===== config.mk =====
export PLATFORM = asap7
export DESIGN_NAME = la_pwrseq
export DESIGN_NICKNAME = d
export VERILOG_FILES = /design/src/rtl/la_pwrseq.sv
export SDC_FILE = /design/constraint.sdc
export NUM_CORES = 1
export LEC_CHECK = 0
export CORE_ASPECT_RATIO = 0.75
export CORE_MARGIN = 2
export CORE_UTILIZATION = 40
export CORNER = WC
export DETAILED_ROUTE_END_ITERATION = 10
export DONT_BUFFER_PORTS = 1
export GPL_TIMING_DRIVEN = 0
export RECOVER_POWER = 50
export SETUP_SLACK_MARGIN = 40.0
export SYNTH_ARGS = -nofsm -noshare
export SYNTH_HDL_FRONTEND = slang
export SYNTH_SLANG_ARGS = --single-unit

===== constraint.sdc =====
# times in ps, capacitances in fF
create_clock -name clk -period 760 [get_ports clk]
set_clock_uncertainty 10 [all_clocks]
set_input_delay 38 -clock clk [delete_from_list [all_inputs] [get_ports clk]]
set_output_delay 38 -clock clk [all_outputs]
set_load 5 [all_outputs]

===== src/rtl/la_pwrseq.sv =====
// la_pwrseq: steps N power/decap banks on or off one at a time, delay+1 cycles apart.
// Defining LA_PWRSEQ_STATUS_EN adds a 'level' output that reports how many banks are enabled.
module la_pwrseq #(
    parameter int N    = 4,
    parameter int DW   = 8,
    parameter     PROP = "DEFAULT"
) (
    input  logic          clk,
    input  logic          rst,
    input  logic          req,
    input  logic [DW-1:0] delay,
    output logic [N-1:0]  en,
    output logic          ack,
    output logic          busy
`ifdef LA_PWRSEQ_STATUS_EN
    ,
    output logic [$clog2(N+1)-1:0] level
`endif
);
    localparam int LW = $clog2(N+1);
    localparam logic [LW-1:0] LvlMax = LW'(N);

    typedef enum logic [1:0] {OFF, UP, ON, DOWN} state_e;

    state_e        state_q;
    logic [LW-1:0] level_q;
    logic [DW-1:0] timer_q;
    logic [LW-1:0] levelInc_d;
    logic [LW-1:0] levelDec_d;
    logic          unusedProp;

    // PROP only tags the technology flavour and never steers behaviour.
    assign unusedProp = |PROP;

    assign levelInc_d = level_q + LW'(1);
    assign levelDec_d = level_q - LW'(1);

    always_ff @(posedge clk) begin
        if (rst) begin
            state_q <= OFF;
            level_q <= '0;
            timer_q <= '0;
        end else begin
            unique case (state_q)
                OFF: begin
                    if (req) begin
                        level_q <= LW'(1);
                        timer_q <= delay;
                        state_q <= (N == 1) ? ON : UP;
                    end
                end
                UP: begin
                    if (!req) begin
                        state_q <= DOWN;
                        timer_q <= delay;
                    end else if (timer_q != '0) begin
                        timer_q <= timer_q - DW'(1);
                    end else begin
                        level_q <= levelInc_d;
                        timer_q <= delay;
                        if (levelInc_d == LvlMax) state_q <= ON;
                    end
                end
                ON: begin
                    if (!req) begin
                        level_q <= levelDec_d;
                        timer_q <= delay;
                        state_q <= (N == 1) ? OFF : DOWN;
                    end
                end
                DOWN: begin
                    // A reversal keeps the current level so no bank toggles twice.
                    if (req) begin
                        state_q <= UP;
                        timer_q <= delay;
                    end else if (timer_q != '0) begin
                        timer_q <= timer_q - DW'(1);
                    end else begin
                        level_q <= levelDec_d;
                        timer_q <= delay;
                        if (levelDec_d == '0) state_q <= OFF;
                    end
                end
            endcase
        end
    end

    for (genvar i = 0; i < N; i++) begin : g_en
        assign en[i] = (level_q > LW'(i));
    end

    assign ack  = (state_q == ON);
    assign busy = (state_q == UP) || (state_q == DOWN);

`ifdef LA_PWRSEQ_STATUS_EN
    assign level = level_q;
`endif

endmodule


===== asap7_excerpts/config.mk =====
# From asap7/config.mk (excerpt)
# A value set with ?= is a default, which the design's own settings replace.
export DONT_USE_CELLS          = *x1p*_ASAP7* *xp*_ASAP7*
export DONT_USE_CELLS          += SDF* ICG*
export IO_PLACER_H             ?= M4
export IO_PLACER_V             ?= M5
export PLACE_DENSITY ?= 0.60
export MIN_ROUTING_LAYER       ?= M2
export MIN_CLK_ROUTING_LAYER   ?= M4
export MAX_ROUTING_LAYER       ?= M7

===== asap7_excerpts/tech.lef =====
# From asap7/lef/asap7_tech_1x_201209.lef (excerpt)
LAYER M1
  TYPE ROUTING ;
  DIRECTION VERTICAL ;
  PITCH 0.036 ;
  WIDTH 0.018 ;
END M1
LAYER M2
  TYPE ROUTING ;
  DIRECTION HORIZONTAL ;
  WIDTH 0.018 ;
  PITCH 0.045 0.036 ;
END M2
LAYER M3
  TYPE ROUTING ;
  DIRECTION VERTICAL ;
  PITCH 0.036 ;
  WIDTH 0.018 ;
END M3
LAYER M4
  TYPE ROUTING ;
  DIRECTION HORIZONTAL ;
  PITCH 0.048 ;
  WIDTH 0.024 ;
END M4
LAYER M5
  TYPE ROUTING ;
  DIRECTION VERTICAL ;
  PITCH 0.048 ;
  WIDTH 0.024 ;
END M5
LAYER M6
  TYPE ROUTING ;
  DIRECTION HORIZONTAL ;
  PITCH 0.064 ;
  WIDTH 0.032 ;
END M6
LAYER M7
  TYPE ROUTING ;
  DIRECTION VERTICAL ;
  PITCH 0.064 ;
  WIDTH 0.032 ;
  TYPE ROUTING ;
  DIRECTION VERTICAL ;
END M7
# From asap7/lef/asap7sc7p5t_28_R_1x_220121a.lef (excerpt)
SITE asap7sc7p5t
  CLASS CORE ;
  SIZE 0.054 BY 0.270 ;
END asap7sc7p5t

===== asap7_excerpts/setRC.tcl =====
# From asap7/setRC.tcl (excerpt)
# kohm/um and fF/um, for estimates until the routed wires are extracted.
set_layer_rc -layer M2 -resistance 4.62311E-02 -capacitance 1.84542E-01
set_layer_rc -layer M3 -resistance 3.63251E-02 -capacitance 1.53955E-01
set_layer_rc -layer M4 -resistance 2.03083E-02 -capacitance 1.89434E-01
set_layer_rc -layer M5 -resistance 1.93005E-02 -capacitance 1.71593E-01
set_layer_rc -layer M6 -resistance 1.18619E-02 -capacitance 1.76146E-01
set_layer_rc -layer M7 -resistance 1.25311E-02 -capacitance 1.47030E-01
set_wire_rc -signal -resistance 3.23151E-02 -capacitance 1.73323E-01
set_wire_rc -clock -resistance 5.13971E-02 -capacitance 1.44549E-01

===== asap7_excerpts/cells.lib =====
/* Excerpt of the cell library that the flow read, with its values unchanged. It holds, for a
   selection of cell families, the type with the most total area after synthesis (run 1). It also
   covers part of the worst setup path after synthesis (run 1). Delay tables are given for some arcs
   of that path, cut to the rows and columns near its slews and loads. All files have the units and
   conditions of the first. Everything else is left out. */
/* asap7/lib/NLDM/asap7sc7p5t_AO_RVT_SS_nldm_211120.lib.gz */
library (asap7sc7p5t_AO_RVT_SS_nldm_211120) {
  delay_model : table_lookup;
  capacitive_load_unit (1,ff);
  leakage_power_unit : "1pW";
  time_unit : "1ps";
  voltage_unit : "1V";
  input_threshold_pct_fall : 50;
  input_threshold_pct_rise : 50;
  nom_temperature : 100;
  nom_voltage : 0.63;
  output_threshold_pct_fall : 50;
  output_threshold_pct_rise : 50;
  slew_lower_threshold_pct_fall : 10;
  slew_lower_threshold_pct_rise : 10;
  slew_upper_threshold_pct_fall : 90;
  slew_upper_threshold_pct_rise : 90;
  operating_conditions (PVT_0P63V_100C) {
    process : 1;
    temperature : 100;
    voltage : 0.63;
  }
  lu_table_template (delay_template_7x7_x1) {
    variable_1 : input_net_transition;
    variable_2 : total_output_net_capacitance;
  }
  cell (AO211x2_ASAP7_75t_R) {
    area : 0.23328;
    pin (Y) {
      direction : output;
      function : "(A1 * A2) + (B) + (C)";
      timing () {
        related_pin : "A2";
        timing_sense : positive_unate;
        timing_type : combinational;
        cell_fall (delay_template_7x7_x1) {
          index_1 ("20, 40, 80, 160");
          index_2 ("1.44, 2.88, 5.76");
          values ( \
            "39.7331, 45.0265, 53.6756", \
            "43.445, 48.8064, 57.4638", \
            "48.8642, 54.361, 63.2076", \
            "55.5983, 61.422, 70.7413" \
          );
        }
      }
    }
    pin (A1) {
      direction : input;
      capacitance : 0.843544;
      rise_capacitance : 0.834482;
      fall_capacitance : 0.843544;
    }
    pin (A2) {
      direction : input;
      capacitance : 0.793978;
      rise_capacitance : 0.789468;
      fall_capacitance : 0.793978;
    }
    pin (B) {
      direction : input;
      capacitance : 0.768002;
      rise_capacitance : 0.759513;
      fall_capacitance : 0.768002;
    }
    pin (C) {
      direction : input;
      capacitance : 0.807729;
      rise_capacitance : 0.807729;
      fall_capacitance : 0.805662;
    }
  }
  cell (AO21x1_ASAP7_75t_R) {
    area : 0.08748;
    leakage_power () {
      value : 1595.57;
    }
    pin (Y) {
      direction : output;
      function : "(A1 * A2) + (B)";
    }
    pin (A1) {
      direction : input;
      capacitance : 0.514506;
      rise_capacitance : 0.514506;
      fall_capacitance : 0.50706;
    }
    pin (A2) {
      direction : input;
      capacitance : 0.528252;
      rise_capacitance : 0.528014;
      fall_capacitance : 0.528252;
    }
    pin (B) {
      direction : input;
      capacitance : 0.529141;
      rise_capacitance : 0.525341;
      fall_capacitance : 0.529141;
    }
  }
}
/* asap7/lib/NLDM/asap7sc7p5t_OA_RVT_SS_nldm_211120.lib.gz */
library (asap7sc7p5t_OA_RVT_SS_nldm_211120) {
  cell (OA21x2_ASAP7_75t_R) {
    area : 0.10206;
    leakage_power () {
      value : 2495.68;
    }
    pin (Y) {
      direction : output;
      function : "(A1 * B) + (A2 * B)";
    }
    pin (A1) {
      direction : input;
      capacitance : 0.513005;
      rise_capacitance : 0.508331;
      fall_capacitance : 0.513005;
    }
    pin (A2) {
      direction : input;
      capacitance : 0.542924;
      rise_capacitance : 0.542924;
      fall_capacitance : 0.542145;
    }
    pin (B) {
      direction : input;
      capacitance : 0.531608;
      rise_capacitance : 0.531608;
      fall_capacitance : 0.525547;
    }
  }
}
/* asap7/lib/NLDM/asap7sc7p5t_SEQ_RVT_SS_nldm_220123.lib */
library (asap7sc7p5t_SEQ_RVT_SS_nldm_220123) {
  lu_table_template (delay_template_7x7) {
    variable_1 : input_net_transition;
    variable_2 : total_output_net_capacitance;
  }
  cell (DFFHQNx1_ASAP7_75t_R) {
    area : 0.2916;
    leakage_power () {
      value : 3148.24;
    }
    pin (QN) {
      direction : output;
      function : "IQN";
      timing () {
        related_pin : "CLK";
        timing_sense : non_unate;
        timing_type : rising_edge;
        cell_fall (delay_template_7x7) {
          index_1 ("5, 10, 20");
          index_2 ("2.88, 5.76");
          values ( \
            "90.3294, 109.369", \
            "92.1511, 111.196", \
            "95.7604, 114.813" \
          );
        }
      }
    }
    pin (CLK) {
      direction : input;
      capacitance : 0.446638;
      rise_capacitance : 0.446567;
      fall_capacitance : 0.446638;
    }
    pin (D) {
      direction : input;
      capacitance : 0.524726;
      rise_capacitance : 0.524726;
      fall_capacitance : 0.518657;
    }
    ff (IQN,IQNN) {
      clocked_on : "CLK";
      next_state : "!D";
    }
  }
}
/* asap7/lib/NLDM/asap7sc7p5t_SIMPLE_RVT_SS_nldm_211120.lib.gz */
library (asap7sc7p5t_SIMPLE_RVT_SS_nldm_211120) {
  lu_table_template (delay_template_7x7_x1) {
    variable_1 : input_net_transition;
    variable_2 : total_output_net_capacitance;
  }
  cell (AND3x1_ASAP7_75t_R) {
    area : 0.08748;
    leakage_power () {
      value : 1507.8;
    }
    pin (Y) {
      direction : output;
      function : "(A * B * C)";
    }
    pin (A) {
      direction : input;
      capacitance : 0.548668;
      rise_capacitance : 0.547046;
      fall_capacitance : 0.548668;
    }
    pin (B) {
      direction : input;
      capacitance : 0.511133;
      rise_capacitance : 0.511133;
      fall_capacitance : 0.501984;
    }
    pin (C) {
      direction : input;
      capacitance : 0.510343;
      rise_capacitance : 0.510343;
      fall_capacitance : 0.499426;
    }
  }
  cell (AND5x2_ASAP7_75t_R) {
    area : 0.2916;
    pin (Y) {
      direction : output;
      function : "(A * B * C * D * E)";
      timing () {
        related_pin : "D";
        timing_sense : positive_unate;
        timing_type : combinational;
        cell_fall (delay_template_7x7_x1) {
          index_1 ("20, 40, 80");
          index_2 ("5.76, 11.52");
          values ( \
            "57.1816, 72.2282", \
            "64.2602, 79.3164", \
            "78.4566, 93.4995" \
          );
        }
      }
    }
    pin (A) {
      direction : input;
      capacitance : 0.930814;
      rise_capacitance : 0.92823;
      fall_capacitance : 0.930814;
    }
    pin (B) {
      direction : input;
      capacitance : 0.885103;
      rise_capacitance : 0.885103;
      fall_capacitance : 0.854227;
    }
    pin (C) {
      direction : input;
      capacitance : 0.912315;
      rise_capacitance : 0.912315;
      fall_capacitance : 0.880803;
    }
    pin (D) {
      direction : input;
      capacitance : 0.881985;
      rise_capacitance : 0.881985;
      fall_capacitance : 0.84316;
    }
    pin (E) {
      direction : input;
      capacitance : 0.86807;
      rise_capacitance : 0.86807;
      fall_capacitance : 0.830195;
    }
  }
  cell (OR3x1_ASAP7_75t_R) {
    area : 0.08748;
    pin (Y) {
      direction : output;
      function : "(A) + (B) + (C)";
      timing () {
        related_pin : "C";
        timing_sense : positive_unate;
        timing_type : combinational;
        cell_fall (delay_template_7x7_x1) {
          index_1 ("10, 20, 40");
          index_2 ("0.72, 1.44, 2.88");
          values ( \
            "44.2832, 49.8127, 58.8612", \
            "46.2898, 51.8108, 60.8392", \
            "49.9615, 55.4759, 64.4735" \
          );
        }
      }
    }
    pin (A) {
      direction : input;
      capacitance : 0.549179;
      rise_capacitance : 0.549179;
      fall_capacitance : 0.548439;
    }
    pin (B) {
      direction : input;
      capacitance : 0.510903;
      rise_capacitance : 0.504309;
      fall_capacitance : 0.510903;
    }
    pin (C) {
      direction : input;
      capacitance : 0.511424;
      rise_capacitance : 0.50249;
      fall_capacitance : 0.511424;
    }
  }
}

After elaboration in Yosys (flattened, before gate mapping)
Cells that the tools add are included.

word-level totals
  logic and storage cells = 53
  register bits = 13
  output and inout bits = 6

cells by class
  magnitude comparators = 4
  add/sub/neg operators = 3
  equality and inequality tests = 14
  reductions and logical operators = 7
  multiplexer cells = 22

operators with widths
  cell                                                number
  two-way mux 8 bit                                   5
  one-hot mux 8 bit (4 select lines)                  1
  two-way mux 3 bit                                   6
  two-way mux 2 bit                                   8
  != test 2 bit, second input constant                6
  != test 3 bit, second input constant                4
  one-hot mux 3 bit (4 select lines)                  1
  AND reduction 6 bit                                 2
  one-hot mux 2 bit (4 select lines)                  1
  nonzero test 8 bit                                  1
  subtractor 8 x 1 -> 8 bit, second input constant    1
  > comparator 3 x 1 -> 1 bit, second input constant  2
  > comparator 3 x 2 -> 1 bit, second input constant  2
  == test 2 bit, second input constant                2
  adder 3 x 1 -> 3 bit, second input constant         1
  == test 3 bit, second input constant                1
  logical NOT 3 bit                                   1
  subtractor 3 x 1 -> 3 bit, second input constant    1
  == test 2 x 1 -> 1 bit, second input constant       1
  logical NOT 2 bit                                   1
  AND reduction 2 bit                                 1
  logical OR 1 bit                                    1

Logic depth before layout (Yosys ltp)
Gate-level depths: netlist (run 1).

  word-level depth = 6
  depth in mapped cells = 7
  depth with buffers taken out = 5

Worst setup path before layout (run 1)
Ideal clock, no wire load.

  kind = reg2reg
  from = register timer_q[0]
  to = register state_q[1]
  data arrival time = 357.5 ps
  buffers on the path = 0
  setup slack = 362.8 ps
  period minus slack after synthesis = 397.2 ps
  data required time = 720.3 ps
  cell stages (with the launch flop) = 6
  path through = DFFHQNx1 AND5x2 AO211x2 OA211x2 OR3x1 NAND2x2

on the way
  word-level cells in the longest chain between the ends = 3
  elaborated cells between the ends (all ways) = 4
  classes of those cells = 2 x eq/ne; 2 x reduce/logical

ends and longest elaborated chain
  element                          RTL line  text
  from (decl)                      27        logic [DW-1:0] timer_q;
  from (signal assigned)           48        timer_q <= delay;
  from (signal assigned)           55        timer_q <= delay;
  from (signal assigned)           57        timer_q <= timer_q - DW'(1);
  nonzero test 8 bit *             56, 76
  != test 3 bit (no line)          n/a
  AND reduction 6 bit (no line) *  n/a
  to (signal assigned)             49        state_q <= (N == 1) ? ON : UP;
  to (signal assigned)             68        state_q <= (N == 1) ? OFF : DOWN;
  to (decl)                        25        state_e state_q;

Mark *: on every way between the ends. The rest lies on a longest branch, timed or not.
A chain may end at the register's enable or synchronous reset.

Final worst setup path (run 1)
  from = register timer_q[0]
  to = register timer_q[0]

on the way
  word-level cells in the longest chain between the ends = 4
  elaborated cells between the ends (all ways) = 6
  classes of those cells = 1 x add/sub; 4 x mux; 1 x reduce/logical

ends and longest elaborated chain
  element                                                                 RTL line  text
  subtractor 8 x 1 -> 8 bit / nonzero test 8 bit (equally long branches)  n/a
  two-way mux 8 bit *                                                     56, 76
  two-way mux 8 bit (on tied branches)                                    73, 53
  one-hot mux 8 bit (4 select lines) *                                    44        unique case (state_q)

Marks and branches as above.

The excerpt's cells in the synthesized netlist (run 1)
cells by type
  cell type                      number  area of all instances (µm²)
  DFFHQNx1                       13      3.791
  OA21x2                         15      1.531
  AO21x1                         11      0.962
  AND3x1                         9       0.787
  OR3x1                          8       0.700
  AND5x2                         1       0.292
  AO211x2                        1       0.233
  types not in the excerpt (22)  78      7.786
  total                          136     16.082

Worst setup path after synthesis (run 1), arc by arc
Ideal clock, no wire load.

launch
  kind = reg2reg
  launch clock arrival = 0.0 ps

arcs
  cell type  pins       transitions   input transition (ps)  load (fF)  arc delay (ps)
  DFFHQNx1   CLK to QN  rise to fall  0.0                    3.32       91.4
  AND5x2     D to Y     fall to fall  59.0                   6.56       73.1
  AO211x2    A2 to Y    fall to fall  41.6                   4.99       55.4
  OA211x2    B to Y     fall to fall  34.2                   1.58       63.1
  OR3x1      C to Y     fall to fall  25.2                   1.73       54.6
  NAND2x2    A to Y     fall to rise  29.0                   0.52       19.9

at the end point
  data arrival time = 357.5 ps
  data required time = 720.3 ps
  setup slack = 362.8 ps

==> results.md, run 1 <==
* Share of cells above drive strength 1 at 42.4%
* R2R cell count at 5
* Critical path arrival at 509 ps
* First-pass GRT wire length at 569 µm
* Drt total wl at 347 µm
* Maximum VDD drop at 0.000892 V
* DRC at 0
* Ordered list of cells on the worst path: AND5x1, AOI211x1, OA21x2, OA211x2, BUFx2
* Io pins at 17
* Ys Warns at 1
* MaxCap Viol Count at 0
* Layout fillers at 213
* CTS buffer count at 3
* Area growth syn-to-layout at 8.88%
* Netlist Area Pre-Place at 16.1 µm²
* Reg clk slew, reported paths at 39 ps
* Sw power at 0.0286 mW
* # rows at 19
* Cts repair resizes at 0
* Reg2reg end: timer_q[0]
* Worst-margin pin slew at 131 ps
* Area taken by multi-input logic gates at 10.6 µm²
* Vias per std cell at 6.86
* Fin crit share at 59.6%
* Leak at 199 nW
* Final min period at 453 ps
* CTS tree: done
* Final Hold Viols at 0
* Dpl hpwl at 264 µm
* Seq. cell area at 3.79 µm²
* GP Congestion at 0.516
* Mapped Nets at 147
* Post-Syn Instances at 136
* Crit-path max FO at 9
* N_diodes at 0
* Reg2reg setup slack at 307 ps
* Post-layout util at 47.2%
* Worst setup EP type: flop
* Largest net degree at the start of global routing at 11
* Die height at 9.49 µm
* DR WL/cell at 1.91 µm
* Post-CTS Setup Repair Bufs at 0
* Die X-Extent at 11.3 µm
* Critical path class: reg2reg
* Number of global-route vias before repair at 1,194
* Max-slew violation count at 0
* CP endpoint: timer_q[0]
* WP data required at 816 ps
* Clk Latency, worst-skew pair at 62 ps
* RSZ-0062 raised after global routing: false
* Delay of the slowest critical-path stage at 115 ps
* P_int at 0.0432 mW
* Global route total overflow at 0
* Cell variety after synth at 29
* Critical Path Start Type: flop
* Most frequent cells in the layout: BUFx2 (15), OA21x2 (15), INVx1 (13), OA211x2 (13), DFFHQNx1 (13)
* P per Cell Area at 4120 nW/µm²
* Initial drt markers at 42
* Switch share at 39.7%
* CTS Hold Bufs at 4
* Drt pass-1 iters at 3
* CTS sink count at 13
* Antenna Nets Post-Route at 0
* Mean Syn Cell Area at 0.118 µm²
* Sequential element share of the synthesized area at 23.6%
* Starting Density at 43.3%
* Number of setup violations in the final report at 0
* H-Tree Depth at 1
* Nets at 156
* Clock root buffer: BUFx2
* Crit path max-delay cell type: AND5x1
* Clk buf depth at 2
* Vias at 1,249
* Max_slew headroom at 59.1%
* Comb pwr share at 52.9%
* Core footprint at 37.1 µm²
* Overall Global Routing Usage at 4.10%
* Worst min path class: in2reg
* Clk network pwr share at 13.3%
* Port bufs at 0
* Die ar. at 107 µm²
* Synthesized flop and latch total at 13
* Setup TNS at 0 ps
* Status: completed
* Crit path from: timer_q[0]
* RR Startpoint: timer_q[0]
* Fmax at 2210 MHz
* Power share of the sequential group at 33.8%
* Worst Hold Slack at 5.60 ps
-- cell families after synthesis --
logic type / share of synthesized area, %
AO/OA/AOI/OAI: 35.8
XOR/XNOR: 1.99
buffers and inverters: 9.61
flip-flops: 23.6
AND/OR/NAND/NOR: 29.0
-- worst min-delay path by stage --
stage	startpoint	to	depth (start not counted)
5_1_grt	delay[4]	timer_q[4]	2
3_3_place_gp	rst	level_q[1]	1
6_report	delay[4]	timer_q[4]	2
4_1_cts	delay[4]	timer_q[4]	2
2_1_floorplan	rst	level_q[1]	1
3_5_place_dp	rst	level_q[1]	1
-- per-layer routing --
metal	vias up	GRT usage (%)	routed length [µm]
M6	0	0	0
M7	-	0	0
M5	0	0.979	12
M2	651	9.64	145
M1	504	-	-
M4	16	2.05	38
M3	78	7.33	150
-- final cells by class --
class,instances,share of cell area [%]
sequential,13,21.6
tap,38,6.33
multi-input combinational,100,60.4
inverter,13,3.25
buffer,10,5.08
clock buffer,4,1.67
timing repair buffer,4,1.67
-- registers in the layout, indices dropped and copies added (netlist names) --
register,cells
level_q,3
timer_q,8
state_q,2
-- power by group through the flow --
stage | clock network [mW] | logic [mW] | registers [mW]
after floorplan | 0 | 0.0354 | 0.0245
after global placement | 0 | 0.0383 | 0.0251
after detailed placement | 0 | 0.0386 | 0.0251
after CTS | 0.00993 | 0.0391 | 0.0245
after global routing | 0.0104 | 0.0402 | 0.0246
final | 0.00961 | 0.0381 | 0.0243
-- stage by stage --
| stage | power (mW) | instances | area [µm²] | setup WS (ps) |
|---|---|---|---|---|
| floorplan | 0.0599 | 136 | 16.1 | 363 |
| global placement | 0.0633 | 174 | 17.2 | 342 |
| detailed placement | 0.0637 | 174 | 17.2 | 339 |
| CTS | 0.0735 | 182 | 17.8 | 337 |
| global route | 0.0752 | 182 | 17.5 | 291 |
| finish | 0.0721 | 182 | 17.5 | 307 |
-- critical path: cells and delay by family (launching register included) --
kind	cells	cell delay, ps
compound gates	3	194
buf+inv	1	30
flops	1	106
simple gates	1	115
-- cells in the mapped netlist, drive strengths merged --
master / number / area, µm²
OA22: 1 / 0.146
AND3: 9 / 0.787
NAND3: 3 / 0.481
OA21: 15 / 1.53
BUF: 10 / 0.962
OA211: 13 / 1.52
AO211: 1 / 0.233
OR3: 8 / 0.700
NAND2: 6 / 0.583
XOR2: 2 / 0.321
OR5: 1 / 0.117
OAI22: 1 / 0.146
AOI211: 2 / 0.350
AND2: 8 / 0.700
NOR2: 6 / 0.525
AOI22: 1 / 0.146
AND4: 3 / 0.306
DFFHQN: 13 / 3.79
AND5: 1 / 0.292
AO21: 11 / 0.962
INV: 13 / 0.583
AOI21: 3 / 0.350
AO221: 1 / 0.146
OAI21: 2 / 0.233
OR2: 2 / 0.175
No activity file was read; power rests on OpenSTA's default activity.
==> inputs of run 2 (changes only) <==
- clock period: 760 -> 380 ps (I/O delays scaled with it)
==> run 2 against run 1 <==
Effect of this change:
- the run now ends with setup timing unresolved
- critical path depth is 1 higher
- worst hold slack better by 1.4 ps
- global-route usage is 0.60 points higher
- sequential power is 89% higher
- non-clock buffer count is 38 higher
- clock power is 100% higher
- via count is 22% higher
- count of clock-buffer cells in the layout stayed put
- critical endpoint is now timer_q[5]
==> results.md, run 2 (synthesis gave the netlist of run 1 again) <==
* Critical Path Start Type: flop
* Leak at 267 nW (+34%)
* First-pass GRT wire length at 646 µm (+14%)
* Area growth syn-to-layout at 35.0%
* Worst setup EP type: flop
* R2R cell count at 6 (+1)
* Io pins at 17 (unchanged)
* Most frequent cells in the layout: BUFx2 (34), OA21x2 (15), OA211x2 (13), BUFx3 (13), DFFHQNx1 (13)
* Fmax at 2550 MHz (+16%)
* Vias per std cell at 6.89 (+0.43%)
* Fin crit share at 103% (+43 points)
* Vias at 1,530 (+22%)
* CTS buffer count at 3 (unchanged)
* Drt pass-1 iters at 4 (+1)
* Clock root buffer: BUFx2
* CTS sink count at 13 (unchanged)
* Starting Density at 43.3% (unchanged)
* Dpl hpwl at 266 µm (+0.68%)
* Overall Global Routing Usage at 4.70% (+0.60 points)
* Antenna Nets Post-Route at 0 (unchanged)
* Area taken by multi-input logic gates at 11.2 µm² (+6.2%)
* N_diodes at 0 (unchanged)
* P per Cell Area at 8070 nW/µm² (+96%)
* Worst-margin pin slew at 94.5 ps (-36.5 ps)
* Largest register FFs at 8 (unchanged)
* Number of global-route vias before repair at 1,388 (+16%)
* Failing checks: setup timing
* Maximum VDD drop at 0.00207 V (+130%)
* Reg clk slew, reported paths at 39 ps (about the same)
* Status: complete, but fails checks
* Reg2reg end: timer_q[5]
* H-Tree Depth at 1 (unchanged)
* Setup TNS at -35.1 ps (-35.1 ps)
* Worst min path class: in2reg
* RSZ-0062 raised after global routing: true
* Largest net degree at the start of global routing at 11 (unchanged)
* MaxCap Viol Count at 0 (unchanged)
* Crit-path max FO at 6 (-3)
* Core footprint at 37.1 µm² (unchanged)
* Hold worst-path end: state_q[1]
* Setup ws final at -11.5 ps (-318 ps)
* Seq. cell area at 3.79 µm² (unchanged)
* WP data required at 433 ps (-383 ps)
* Max_slew headroom at 70.5% (+11 points)
* Die ar. at 107 µm² (unchanged)
* Nets at 196 (+26%)
* Final Hold Viols at 0 (unchanged)
* Clk Latency, worst-skew pair at 63 ps (about the same)
* Initial drt markers at 40 (-4.8%)
* Port bufs at 0 (unchanged)
* Placed Instances at 174 (unchanged)
* Global route total overflow at 0 (unchanged)
* Reg2reg setup slack at -11 ps (-318 ps)
* HP Start: rst
* Largest reg by FF count: timer_q
* GP Congestion at 0.524 (+1.6%)
* Clk buf depth at 2 (unchanged)
* Number of setup violations in the final report at 6 (+6)
* Drt total wl at 416 µm (+20%)
* Fin cells at 222 (+22%)
* Max-slew violation count at 0 (unchanged)
* Worst Hold Depth at 4 (+2)
* Share of cells above drive strength 1 at 56.5% (+14 points)
* Die height at 9.49 µm (unchanged)
* CTS tree: done
* Final min period at 391 ps (-61.8 ps)
* Critical path class: reg2reg
* DRC at 0 (unchanged)
* Top Registers: timer_q x8, level_q x3, state_q x2
* Layout fillers at 210 (-1.4%)
* # rows at 19 (unchanged)
* DR WL/cell at 1.87 µm (-1.7%)
* Most common cell after layout, fill and taps aside: BUFx2
* RR Startpoint: timer_q[1]
* Critical path arrival at 445 ps (-65 ps)
* Die X-Extent at 11.3 µm (unchanged)
## run 2: changes by cell type in the layout (fill, tap and decap cells not counted), sizes merged
cell	delta
AND5	+1
AO211	+1
BUF	+38
## run 2: final cells by class
cell class | count | area share [%]
inverters | 13 | 2.82
repair buffers | 42 | 15.8
flip-flops and latches | 13 | 17.5
multi-input cells | 102 | 51.7
plain buffers | 10 | 5.78
well taps | 38 | 5.10
clock buffers | 4 | 1.34
## run 2: repair_timing
item	in CTS	in global routing
resized for setup	10	7
pin swaps	6	7
hold buffers	7	2
setup buffers	24	7
gates cloned	1	3
hold endpoints to repair	6	2
endpoints found under the setup margin	13	13
## run 2: per-stage QoR
step	hold slack [ps]	util (%)	total power, mW	area [µm²]	setup WS (ps)
global route	5.89	58.5	0.181	21.7	-17.9
finish	7.04	58.5	0.175	21.7	-11.5
global placement	4.83	46.5	0.127	17.3	-33.9
detailed placement	4.99	46.5	0.128	17.3	-38.1
floorplan	4.01	-	0.121	16.2	-13.3
CTS	0.203	54.9	0.165	20.4	-7.97
## run 2: power breakdown
part	total (mW)	leakage [nW]	internal (mW)	switching, mW
combinational	0.110	227	0.0585	0.0512
clock	0.0193	3.77	0.00831	0.0110
sequential	0.0459	36.2	0.0409	0.00503
total	0.175	267	0.108	0.0672
## run 2: critical path: stages (launching register included)
cell and delay [ps]:
DFFHQNx1 98, AND5x2 69, OA22x2 44, OA211x2 49, OR3x1 41, OA211x2 53
BUFx3 28
## run 2: worst max-delay path by stage
stage                          start         end  slack (ps)  cells past startpoint
final                     timer_q[1]  timer_q[5]         -11                      6
after global routing      timer_q[1]  timer_q[5]         -18                      7
after CTS                 timer_q[1]  state_q[1]          -8                      5
after detailed placement  timer_q[1]  state_q[1]         -38                      5
after global placement    timer_q[1]  state_q[1]         -34                      5
after floorplan           timer_q[1]  state_q[1]         -13                      5
## run 2: routing by layer
layer | GRT usage, % | vias to the layer above | wire length, µm
M7 | 0 | - | 0
M6 | 0 | 0 | 0
M5 | 1.02 | 0 | 12
M4 | 1.97 | 15 | 41
M3 | 9.73 | 107 | 204
M2 | 9.98 | 817 | 157
M1 | - | 591 | -
